--- config.mk ---
export PLATFORM = ihp-sg13g2
export DESIGN_NAME = audio_pwm_out
export DESIGN_NICKNAME = d
export VERILOG_FILES = /design/src/rtl/audio_pwm_out.sv
export SDC_FILE = /design/constraint.sdc
export NUM_CORES = 1
export LEC_CHECK = 0
export BUFFER_PORTS_ARGS = -buffer_cell sg13g2_buf_2
export CAP_MARGIN = 5
export CORE_MARGIN = 20
export CORE_UTILIZATION = 45
export CTS_CLUSTER_DIAMETER = 50
export CTS_CLUSTER_SIZE = 8
export DETAILED_ROUTE_END_ITERATION = 7
export PLACE_DENSITY_LB_ADDON = 0.15
export SLEW_MARGIN = 30
export SYNTH_ARGS = -nofsm -noshare
export SYNTH_HDL_FRONTEND = slang
export SYNTH_SLANG_ARGS = --single-unit
--- constraint.sdc ---
create_clock -name clk -period 3.2 [get_ports clk]
set_input_delay 0.16 -clock clk [delete_from_list [all_inputs] [get_ports clk]]
set_output_delay 0.16 -clock clk [all_outputs]
set_load 0.05 [all_outputs]
--- src/rtl/audio_pwm_out.sv ---
// Audio output stage: double-buffered sample, volume shift, PWM output and underrun fade-to-silence.
// Optional AUDIO_DITHER_EN: first-order error feedback on the bits dropped when truncating to the duty.
module audio_pwm_out #(
  parameter int PWM_BITS         = 8,
  parameter int UNDERRUN_PERIODS = 64,
  parameter int VOL_BITS         = 3
) (
  input  logic                clk,
  input  logic                rst_n,
  input  logic                enable,
  input  logic [15:0]         sample_in,
  input  logic                sample_valid,
  input  logic [VOL_BITS-1:0] vol_shift,
  output logic                pwm_out,
  output logic                amp_en,
  output logic                overrun,
  output logic [1:0]          state
);
  localparam int RES_BITS  = 16 - PWM_BITS;
  localparam int IDLE_BITS = $clog2(UNDERRUN_PERIODS + 1);

  localparam logic [1:0] ST_OFF  = 2'b00;
  localparam logic [1:0] ST_RUN  = 2'b01;
  localparam logic [1:0] ST_FADE = 2'b10;

  localparam logic [PWM_BITS-1:0]  PWM_ONES  = {PWM_BITS{1'b1}};
  localparam logic [PWM_BITS-1:0]  PWM_ZERO  = {PWM_BITS{1'b0}};
  localparam logic [PWM_BITS-1:0]  PWM_ONE   = {{(PWM_BITS-1){1'b0}}, 1'b1};
  localparam logic [IDLE_BITS-1:0] IDLE_MAX  = IDLE_BITS'(UNDERRUN_PERIODS);
  localparam logic [IDLE_BITS-1:0] IDLE_ZERO = {IDLE_BITS{1'b0}};
  localparam logic [IDLE_BITS-1:0] IDLE_ONE  = {{(IDLE_BITS-1){1'b0}}, 1'b1};

  logic [PWM_BITS-1:0]  cnt_r;
  logic [PWM_BITS-1:0]  duty_r;
  logic [PWM_BITS-1:0]  duty_next_s;
  logic [PWM_BITS-1:0]  trunc_s;
  logic [PWM_BITS-1:0]  load_duty_s;
  logic [15:0]          pending_r;
  logic [15:0]          load_val_s;
  logic                 pending_full_r;
  logic                 pe_s;
  logic                 have_s;
  logic                 load_s;
  logic                 overrun_s;
  logic                 amp_en_s;
  logic                 pwm_s;
  logic [IDLE_BITS-1:0] idle_r;
  logic [IDLE_BITS-1:0] idle_next_s;
  logic [1:0]           state_r;
  logic [1:0]           next_state_s;

  // Period-end flag and the sample a load would take (a strobe on period end bypasses the buffer).
  always_comb begin
    pe_s       = (cnt_r == PWM_ONES);
    have_s     = sample_valid | pending_full_r;
    load_val_s = sample_valid ? sample_in : pending_r;
    trunc_s    = PWM_BITS'((load_val_s >> vol_shift) >> RES_BITS);
    load_s     = pe_s & have_s & ((state_r != ST_FADE) | enable);
    overrun_s  = sample_valid & pending_full_r & ~pe_s;
  end

`ifdef AUDIO_DITHER_EN
  logic [RES_BITS-1:0] resid_r;
  logic [RES_BITS:0]   resid_sum_s;

  // Residual accumulation; its carry bumps the duty by one LSB, saturating at full scale.
  always_comb begin
    resid_sum_s = {1'b0, resid_r} + {1'b0, RES_BITS'(load_val_s >> vol_shift)};
    if (resid_sum_s[RES_BITS] && (trunc_s != PWM_ONES)) begin
      load_duty_s = trunc_s + PWM_ONE;
    end else begin
      load_duty_s = trunc_s;
    end
  end

  // Residual register, advanced on every real load.
  always_ff @(posedge clk or negedge rst_n) begin
    if (!rst_n) begin
      resid_r <= {RES_BITS{1'b0}};
    end else if (load_s) begin
      resid_r <= resid_sum_s[RES_BITS-1:0];
    end else begin
      resid_r <= resid_r;
    end
  end
`else
  // Plain truncation of the scaled sample.
  always_comb begin
    load_duty_s = trunc_s;
  end
`endif

  // Idle period count and duty update applied at period end.
  always_comb begin
    if (load_s) begin
      idle_next_s = IDLE_ZERO;
    end else if (idle_r == IDLE_MAX) begin
      idle_next_s = idle_r;
    end else begin
      idle_next_s = idle_r + IDLE_ONE;
    end
    if (load_s) begin
      duty_next_s = load_duty_s;
    end else if (pe_s && (state_r == ST_FADE) && (duty_r != PWM_ZERO)) begin
      duty_next_s = duty_r - PWM_ONE;
    end else begin
      duty_next_s = duty_r;
    end
  end

  // Period counter, sample buffer, active duty and idle counter.
  always_ff @(posedge clk or negedge rst_n) begin
    if (!rst_n) begin
      cnt_r          <= PWM_ZERO;
      pending_r      <= 16'h0000;
      pending_full_r <= 1'b0;
      duty_r         <= PWM_ZERO;
      idle_r         <= IDLE_ZERO;
    end else begin
      cnt_r <= cnt_r + PWM_ONE;
      if (pe_s) begin
        pending_full_r <= 1'b0;
        duty_r         <= duty_next_s;
        idle_r         <= idle_next_s;
      end else if (sample_valid) begin
        pending_r      <= sample_in;
        pending_full_r <= 1'b1;
      end else begin
        pending_full_r <= pending_full_r;
      end
    end
  end

  // State register.
  always_ff @(posedge clk or negedge rst_n) begin
    if (!rst_n) begin
      state_r <= ST_OFF;
    end else begin
      state_r <= next_state_s;
    end
  end

  // Next state; only moves at period end.
  always_comb begin
    next_state_s = state_r;
    if (pe_s) begin
      case (state_r)
        ST_OFF: begin
          if (load_s && enable) next_state_s = ST_RUN;
          else                  next_state_s = ST_OFF;
        end
        ST_RUN: begin
          if (!enable || (idle_next_s == IDLE_MAX)) next_state_s = ST_FADE;
          else                                      next_state_s = ST_RUN;
        end
        ST_FADE: begin
          if (load_s)                   next_state_s = ST_RUN;
          else if (duty_r == PWM_ZERO)  next_state_s = ST_OFF;
          else                          next_state_s = ST_FADE;
        end
        default: next_state_s = ST_OFF;
      endcase
    end else begin
      next_state_s = state_r;
    end
  end

  // Output decode; amp_en follows the state being entered so it lines up with state.
  always_comb begin
    amp_en_s = (next_state_s != ST_OFF);
    pwm_s    = (state_r != ST_OFF) && (cnt_r < duty_r);
  end

  // Registered outputs.
  always_ff @(posedge clk or negedge rst_n) begin
    if (!rst_n) begin
      pwm_out <= 1'b0;
      amp_en  <= 1'b0;
      overrun <= 1'b0;
    end else begin
      pwm_out <= pwm_s;
      amp_en  <= amp_en_s;
      overrun <= overrun_s;
    end
  end

  assign state = state_r;

endmodule

==> results of run 1 <==
-- layout make-up --
class / count / area [um^2]
Fill cell: 501 / 4140
Inverter: 12 / 65.3
Multi-Input combinational cell: 182 / 2020
Clock inverter: 3 / 16.3
Timing Repair Buffer: 32 / 267
Sequential cell: 37 / 1810
Clock buffer: 9 / 131
-- per-layer routing --
layer   up-vias  GRT usage  share of wire
Metal5        -          0              0
Metal4        0          0         0.0019
Metal3        6     0.0835           0.46
Metal2      730      0.123           0.54
Metal1      942          -              -
-- Yosys cell counts (all sizes together) --
master   n
nand3   11
nor2b    9
and4     3
nor3    10
a21o     5
a21oi   18
nor4     1
buf      7
mux2    23
nor2    20
nand2   19
xnor2    9
nand3b   2
o21ai   14
and2     6
inv     12
xor2     3
and3     3
a22oi    6
nand4    3
mux4     2
nand2b  11
a221oi   3
dfrbpq  37
or2      1
-- final timing paths --
kind | from | cells past startpoint | end
setup / recovery | cnt_r[3] | 6 | duty_r[5]
hold / removal | rst_n | 1 | idle_r[5]
hold reg to reg | cnt_r[7] | 1 | cnt_r[7]
min in group clk | sample_in[14] | 2 | pending_r[14]
max in group asynchronous | rst_n | 3 | cnt_r[5]
setup reg to reg | cnt_r[3] | 6 | duty_r[5]
-- cell families after synthesis --
family                 count (synthesis)  share of synthesized area
XOR/XNOR                              12                     0.0441
multiplexers                          25                      0.125
buffers and inverters                 19                     0.0303
AND/OR/NAND/NOR                       99                      0.225
AO/OA/AOI/OAI                         46                      0.117
flip-flops                            37                      0.459
-- flip-flops by register name, summed over array words and instances (netlist names) --
name,cells
overrun,1
pending_full_r,1
pending_r,8
duty_r,8
pwm_out,1
cnt_r,8
idle_r,7
state,2
amp_en,1
-- cells in the final DEF, fill, tap and decap left out, drive strengths merged, types with 9 or more instances in the layout --
master	n
buf	41
dfrbpq	37
mux2	23
nor2	20
nand2	19
a21oi	18
inv	15
o21ai	14
nand2b	11
nand3	11
nor3	10
xnor2	9
nor2b	9
-- worst max-delay path: cells and delay by family (launching register included) --
family           cells  cell delay [ps]
AO/OA/AOI/OAI        1               80
flip-flops           1              240
XOR/XNOR             1              130
AND/OR/NAND/NOR      4             1060
-- report_power, final --
group / total [mW] / internal (mW) / switching, mW
combinational: 0.0705 / 0.0361 / 0.0343
clock: 0.213 / 0.106 / 0.107
sequential: 0.626 / 0.621 / 0.00533
==> run_results.csv, run 1 <==
group,metric,value,unit
logic_synthesis,synthesis.nets,261,
cells_and_area,antenna_cells,0,
floorplanning,tap_cells,0,
sta,worst_pin_slew,379,ps
sta,worst_clock_skew,5.90,ps
worst_setup_path,cp-start-kind,"flip-flop",
global_routing,grt_pass1_wl,10100,um
global_routing,grt_max_degree,9,
global_routing,grt_usage,0.0504,
worst_setup_path,critical_path.max_fanout,7,
sta,drv_slew,0,
route,routed_wl,5880,um
sta,final.setup.worst_slack,1580,ps
placed_design,dpl_cell_area,4160,um^2
power_and_ir_drop,vdd_drop_max,1.37,mV
clock_tree,clkSlewWorstSetupHoldPaths,40,ps
clock_tree,cts_setup_buffers,0,
placed_design,place_congestion,0.489,
min_path,hp-class,"in2async",
clock_tree,cts_resized,0,
clock_tree,cts_buffer_depth,2,
logic_synthesis,synth.top_cells.by_area,"dfrbpq_1 46%, mux2_1 11%, a21oi_1 4.1%",
worst_setup_path,critPathArrivalTime,1730,ps
logic_synthesis,syn_inst,238,
placed_design,port_buffers,19,
floorplanning,die_area,17900,um^2
sta,whs,130,ps
power_and_ir_drop,cellLeakagePower,276,nW
sta,setup_viol,0,
worst_setup_path,r2r_slack,1580,ps
route,metal3_length,2700,um
placed_design,hpwl,4630,um
route,ant_nets,0,
placed_design,dp.cells,263,
floorplanning,fp-row-count,24,
logic_synthesis,avgSynthCellArea,16.6,um^2
sta,fin_crit,1620,ps
cells_and_area,fin_nets,297,
clock_tree,clock_latency,230,ps
cells_and_area,areaGrowthSynthToFinish,9.10,%
logic_synthesis,synth-seq-cells,37,
outcome,status,"complete, no violations",
sta,hold_viol,0,
logic_synthesis,ys.warnings.count,1,
floorplanning,die_h,134,um
route,vias,1678,
clock_tree,h-tree-depth,3,
global_routing,grt_overflow,0,
worst_setup_path,cp_cell_sequence,"and4_1 -> nand4_1 -> nor3_2 -> nand3b_1 -> xnor2_1 -> a21oi_1",
clock_tree,cts_tree,"built",
floorplanning,die_width,134,um
floorplanning,fp.coreArea,8450,um^2
logic_synthesis,synth_top_area_share,0.459,
clock_tree,cts_buffers,9,
route,wl_metal4,11,um
clock_tree,hold_buffers,0,
floorplanning,initial_core_util,0.468,
global_routing,first_global_vias,1823,
logic_synthesis,syn-cell-area,3950,um^2
cells_and_area,final_cell_area,4310,um^2
power_and_ir_drop,finalPower,0.909,mW
sta,max_slew_margin,0.849,
route,first_pass_iters,4,
route,avgViaCountPerCell,6.10,
sta,drv_fanout,0,
logic_synthesis,yosys.area.top_type,"dfrbpq_1",
logic_synthesis,yosysUniqueCellTypes,30,
sta,fmax,616,MHz
clock_tree,root_buffer,"buf_4",
sta,fin_crit_sh,0.508,
worst_setup_path,required,3310,ps
worst_setup_path,cp_slowest_cell,"nand4_1",
floorplanning,io_pins,28,
worst_setup_path,endpoint_kind,"flip-flop",
cells_and_area,drive_above_1_share,0.116,
worst_setup_path,path_class,"reg2reg",
route,wl_metal2,3170,um
route,drt-initial-drc-count,68,
sta,rsz0062_at_grt,"false",
placed_design,pre_cts_ws,1550,ps
logic_synthesis,seq_area_frac_synth,0.459,
power_and_ir_drop,power_density,211,nW/um^2
route,drc,0,
worst_setup_path,max_stage_delay,370,ps
sta,finalSetupTns,0,ps
clock_tree,clock-sinks,37,
global_routing,antenna_found_initial,0,
cells_and_area,postLayoutCoreUtil,0.510,
cells_and_area,final_cells,275,
route,routedWlPerCell,21.4,um
job,drv_cap,0,
(Power assumes the default switching activity.)
==> run 2, diff against run 1 <==
- clock period: 3.2 -> 1.6 ns (I/O delays scaled with it)
==> run_results.csv, run 2 (synthesis gave the netlist of run 1 again) <==
group,metric,value,unit
outcome,status,"complete, no violations",
route,ant_nets,0,
worst_setup_path,regToRegEndpoint,"pending_r[15]",
sta,drv_slew,0,
worst_setup_path,critPathArrivalTime,1570,ps
worst_setup_path,cp_slowest_cell,"dfrbpq_1",
floorplanning,die_area,17900,um^2
global_routing,first_global_vias,1762,
global_routing,grt_usage,0.0515,
global_routing,grt_pass1_wl,10200,um
worst_setup_path,path_class,"reg2reg",
clock_tree,root_buffer,"buf_4",
floorplanning,tap_cells,0,
clock_tree,cts_buffer_depth,2,
cells_and_area,num-fill-cells,500,
cells_and_area,final_common_cell,"dfrbpq_1",
sta,hold_viol,0,
floorplanning,fp.coreArea,8450,um^2
global_routing,grt_max_degree,9,
sta,fmax,688,MHz
cells_and_area,fin_nets,303,
clock_tree,clock-sinks,37,
min_path,worstHoldEndpoint,"pending_r[9]",
sta,rsz0062_at_grt,"false",
cells_and_area,areaGrowthSynthToFinish,10.2,%
route,drc,0,
global_routing,antenna_found_initial,0,
worst_setup_path,rr_startpoint,"cnt_r[3]",
worst_setup_path,critical_path.max_fanout,8,
sta,worst_pin_slew,250,ps
floorplanning,initial_core_util,0.468,
floorplanning,io_pins,28,
placed_design,place_congestion,0.489,
route,first_pass_iters,4,
worst_setup_path,required,1710,ps
min_path,hp-class,"in2reg",
clock_tree,cts_setup_buffers,0,
sta,max_slew_margin,0.900,
worst_setup_path,max_stage_delay,240,ps
cells_and_area,final_cell_mix,"37 x dfrbpq_1, 23 x mux2_1, 20 x buf_2",
placed_design,dpl_cell_area,4210,um^2
cells_and_area,top_regs,"cnt_r (8), duty_r (8), pending_r (8)",
worst_setup_path,endpoint_kind,"flip-flop",
global_routing,grt_overflow,0,
job,drv_cap,0,
sta,worst_clock_skew,4.77,ps
floorplanning,fp-row-count,24,
min_path,min_from,"sample_in[9]",
clock_tree,cts_buffers,9,
sta,finalSetupTns,0,ps
clock_tree,clock_latency,230,ps
clock_tree,cts_resized,0,
sta,fin_crit,1450,ps
power_and_ir_drop,cellLeakagePower,274,nW
cells_and_area,final_cell_area,4350,um^2
route,routed_wl,6150,um
cells_and_area,layout.area.seq,1810,um^2
cells_and_area,drive_above_1_share,0.117,
placed_design,hpwl,4790,um
min_path,min_path_cells,2,
worst_setup_path,r2r_slack,150,ps
worst_setup_path,cp-start-kind,"flip-flop",
route,metal3_length,2700,um
power_and_ir_drop,power_density,419,nW/um^2
route,vias,1715,
clock_tree,cts_tree,"built",
floorplanning,die_width,134,um
cells_and_area,antenna_cells,0,
route,wl_metal2,3380,um
power_and_ir_drop,finalPower,1.82,mW
floorplanning,die_h,134,um
clock_tree,clkSlewWorstSetupHoldPaths,40,ps
route,wl_metal4,72,um
route,routedWlPerCell,21.9,um
sta,setup_viol,0,
worst_setup_path,cpMostUsedCell,"buf_1",
route,drt-initial-drc-count,76,
worst_setup_path,cp_cell_sequence,"and4_1 -> nand4_1 -> buf_1 -> buf_1 -> nand2_2 -> mux2_1",
sta,fin_crit_sh,0.908,
clock_tree,h-tree-depth,3,
placed_design,port_buffers,19,
sta,drv_fanout,0,
route,avgViaCountPerCell,6.10,
cells_and_area,multi_input_area,2020,um^2
power_and_ir_drop,vdd_drop_max,4.15,mV
clock_tree,hold_buffers,0,
route,top_layer,"Metal4",
worst_setup_path,r2r.worst_path.cells,6,
run 2: cell count changes in the layout (fill, tap and decap cells not counted):
cell	delta
buf_1	+5
buf_2	+1
run 2: layout make-up:
class / count / share of cell area
clock buffers: 9 / 0.0300
clock inverters: 3 / 0.00375
inverters: 12 / 0.0150
multi-input cells: 182 / 0.463
flip-flops and latches: 37 / 0.416
repair buffers: 38 / 0.0717
run 2: per-stage QoR:
| stage | std cells | hold WS (ps) | util | worst slack, ps |
|---|---|---|---|---|
| after floorplan | 238 | 177 | - | 295 |
| after global placement | 269 | 281 | 0.498 | 142 |
| after detailed placement | 269 | 284 | 0.498 | 134 |
| after CTS | 281 | 40.8 | 0.515 | 117 |
| after global routing | 281 | 29.8 | 0.515 | 8.92 |
| final | 281 | 50.9 | 0.515 | 147 |
run 2: layer usage:
metal	up-vias	global-route usage
Metal4	0	0
Metal3	20	0.0789
Metal5	-	0
Metal2	746	0.134
Metal1	949	-
run 2: how the worst max path moves through the flow:
stage | start | slack (ps) | cells past startpoint | to
4_1_cts | cnt_r[3] | 120 | 6 | pending_r[15]
2_1_floorplan | cnt_r[3] | 300 | 7 | duty_r[1]
3_3_place_gp | cnt_r[3] | 140 | 6 | pending_r[9]
3_5_place_dp | cnt_r[3] | 130 | 6 | pending_r[8]
5_1_grt | cnt_r[3] | 9 | 6 | pending_r[15]
6_report | cnt_r[3] | 150 | 6 | pending_r[15]
run 2: critical path: cells and delay by family (launching register included):
kind,cells,cell delay [ps]
and+or+nand+nor,3,580
buffers and inverters,2,340
DFF,1,240
muxes,1,190
run 2: report_power, final:
| part | internal [mW] | switching (mW) |
|---|---|---|
| logic | 0.0723 | 0.0690 |
| registers | 1.24 | 0.0112 |
| clock network | 0.212 | 0.218 |
| total | 1.53 | 0.298 |
==> run 3, diff against run 2 <==
- CORE_UTILIZATION: 45 -> 58
- SKIP_CTS_REPAIR_TIMING: unset -> 1
==> run_results.csv, run 3 (synthesis gave the netlist of run 1 again) <==
group,metric,value,unit
min_path,hp-class,"in2async",
route,routed_wl,6030,um
global_routing,grt_pass1_wl,9940,um
worst_setup_path,path_class,"reg2reg",
cells_and_area,final_cell_mix,"37 x dfrbpq_1, 23 x mux2_1, 20 x buf_2",
sta,drv_slew,0,
route,drc,0,
global_routing,grt_max_degree,9,
clock_tree,clock-sinks,37,
worst_setup_path,cp-start-kind,"flip-flop",
power_and_ir_drop,p_int,1.53,mW
sta,worst_pin_slew,237,ps
power_and_ir_drop,power_frac_seq,0.689,
sta,finalSetupTns,0,ps
floorplanning,io_pins,28,
clock_tree,cts_tree,"built",
sta,fmax,717,MHz
worst_setup_path,cp_slowest_cell,"dfrbpq_1",
worst_setup_path,crit_buf_inv,2,
floorplanning,initial_core_util,0.606,
route,avgViaCountPerCell,6.16,
clock_tree,h-tree-depth,3,
worst_setup_path,max_stage_delay,240,ps
worst_setup_path,critPathArrivalTime,1490,ps
cells_and_area,antenna_cells,0,
floorplanning,die_area,15000,um^2
power_and_ir_drop,clkPwrFrac,0.232,
cells_and_area,top_regs,"cnt_r (8), duty_r (8), pending_r (8)",
cells_and_area,postLayoutCoreUtil,0.668,
power_and_ir_drop,p_sw_frac,0.161,
job,drv_cap,0,
route,routedWlPerCell,21.5,um
sta,max_slew_margin,0.906,
route,first_pass_iters,4,
sta,hold_viol,0,
cells_and_area,fin_nets,303,
global_routing,grt_overflow,0,
sta,rsz0062_at_grt,"false",
power_and_ir_drop,combinationalPowerShare,0.079,
floorplanning,fp.coreArea,6520,um^2
cells_and_area,drive_above_1_share,0.117,
placed_design,port_buffers,19,
worst_setup_path,critical_path.max_fanout,8,
sta,drv_fanout,0,
global_routing,first_global_vias,1725,
placed_design,hpwl,4590,um
floorplanning,fp-row-count,21,
clock_tree,cts_buffer_depth,2,
power_and_ir_drop,vdd_drop_max,2.35,mV
placed_design,place_congestion,0.490,
power_and_ir_drop,cellLeakagePower,156,nW
cells_and_area,final_common_cell,"dfrbpq_1",
floorplanning,die_width,123,um
worst_setup_path,endpoint_kind,"flip-flop",
sta,worst_clock_skew,6.67,ps
clock_tree,cts_buffers,9,
clock_tree,clkSlewWorstSetupHoldPaths,40,ps
power_and_ir_drop,switchingPower,0.292,mW
power_and_ir_drop,power_density,418,nW/um^2
route,drt-initial-drc-count,83,
floorplanning,tap_cells,0,
clock_tree,clock_latency,230,ps
sta,fin_crit_sh,0.872,
global_routing,antenna_found_initial,0,
floorplanning,die_h,123,um
worst_setup_path,required,1700,ps
route,vias,1731,
global_routing,grt_usage,0.0577,
outcome,status,"complete, no violations",
clock_tree,root_buffer,"buf_4",
route,ant_nets,0,
sta,setup_viol,0,
worst_setup_path,cpMostUsedCell,"buf_1",
sta,fin_crit,1390,ps
worst_setup_path,cp_cell_sequence,"and4_1 -> nand4_1 -> buf_1 -> nor2_2 -> buf_1 -> nand3_1 -> o21ai_1",
worst_setup_path,path_delay_family,"simple AND/OR/NAND/NOR gates",
cells_and_area,areaGrowthSynthToFinish,10.2,%
## run 3: cell counts in the layout (fill, tap and decap cells not counted)
Identical to the previous run, type by type.
## run 3: worst reg2reg max path: cells and delay by family (launching register included)
family	cells	stage delay, ps
DFF	1	240
AOI/OAI and AO/OA	1	50
and+or+nand+nor	4	620
buffers and inverters	2	370
## run 3: layout make-up
type	count	area (um^2)
fill	327	2160
multi-input combinational	182	2020
sequential	37	1810
timing repair buffer	38	312
clock buffer	9	131
inverter	12	65.3
clock inverter	3	16.3
## run 3: layer usage
metal   wire [um]  vias up  global-route usage
Metal3       2540       16              0.0836
Metal4         75        0                   0
Metal2       3410      768               0.157
Metal5          0        -                   0
Metal1          -      947                   -
## run 3: metrics by stage
step | instances | worst slack [ps] | hold WS [ps] | area [um^2] | power [mW]
2_1_floorplan | 238 | 295 | 177 | 3950 | 1.36
3_3_place_gp | 269 | 244 | 259 | 4210 | 1.40
3_5_place_dp | 269 | 205 | 259 | 4210 | 1.41
4_1_cts | 281 | 188 | 22.8 | 4350 | 1.84
5_1_grt | 281 | 25.0 | 6.05 | 4350 | 1.89
6_report | 281 | 205 | 32.7 | 4350 | 1.82
## run 3: power groups by stage
| stage | sequential, mW | combinational (mW) | clock, mW |
|---|---|---|---|
| floorplan | 1.27 | 0.0876 | 0 |
| global placement | 1.27 | 0.139 | 0 |
| detailed placement | 1.27 | 0.142 | 0 |
| CTS | 1.25 | 0.143 | 0.442 |
| global route | 1.25 | 0.156 | 0.481 |
| finish | 1.25 | 0.143 | 0.422 |
## run 3: final timing paths
| check | slack [ps] | startpoint | endpoint | depth (start not counted) |
|---|---|---|---|---|
| worst max-delay path | 210 | cnt_r[3] | duty_r[6] | 7 |
| worst min-delay path | 30 | rst_n | overrun | 1 |
| worst max register to register | 210 | cnt_r[3] | duty_r[6] | 7 |
| worst min register to register | 310 | idle_r[6] | idle_r[6] | 2 |
| max in group asynchronous | 1050 | rst_n | duty_r[1] | 3 |
| min in group clk | 50 | sample_in[12] | pending_r[12] | 2 |
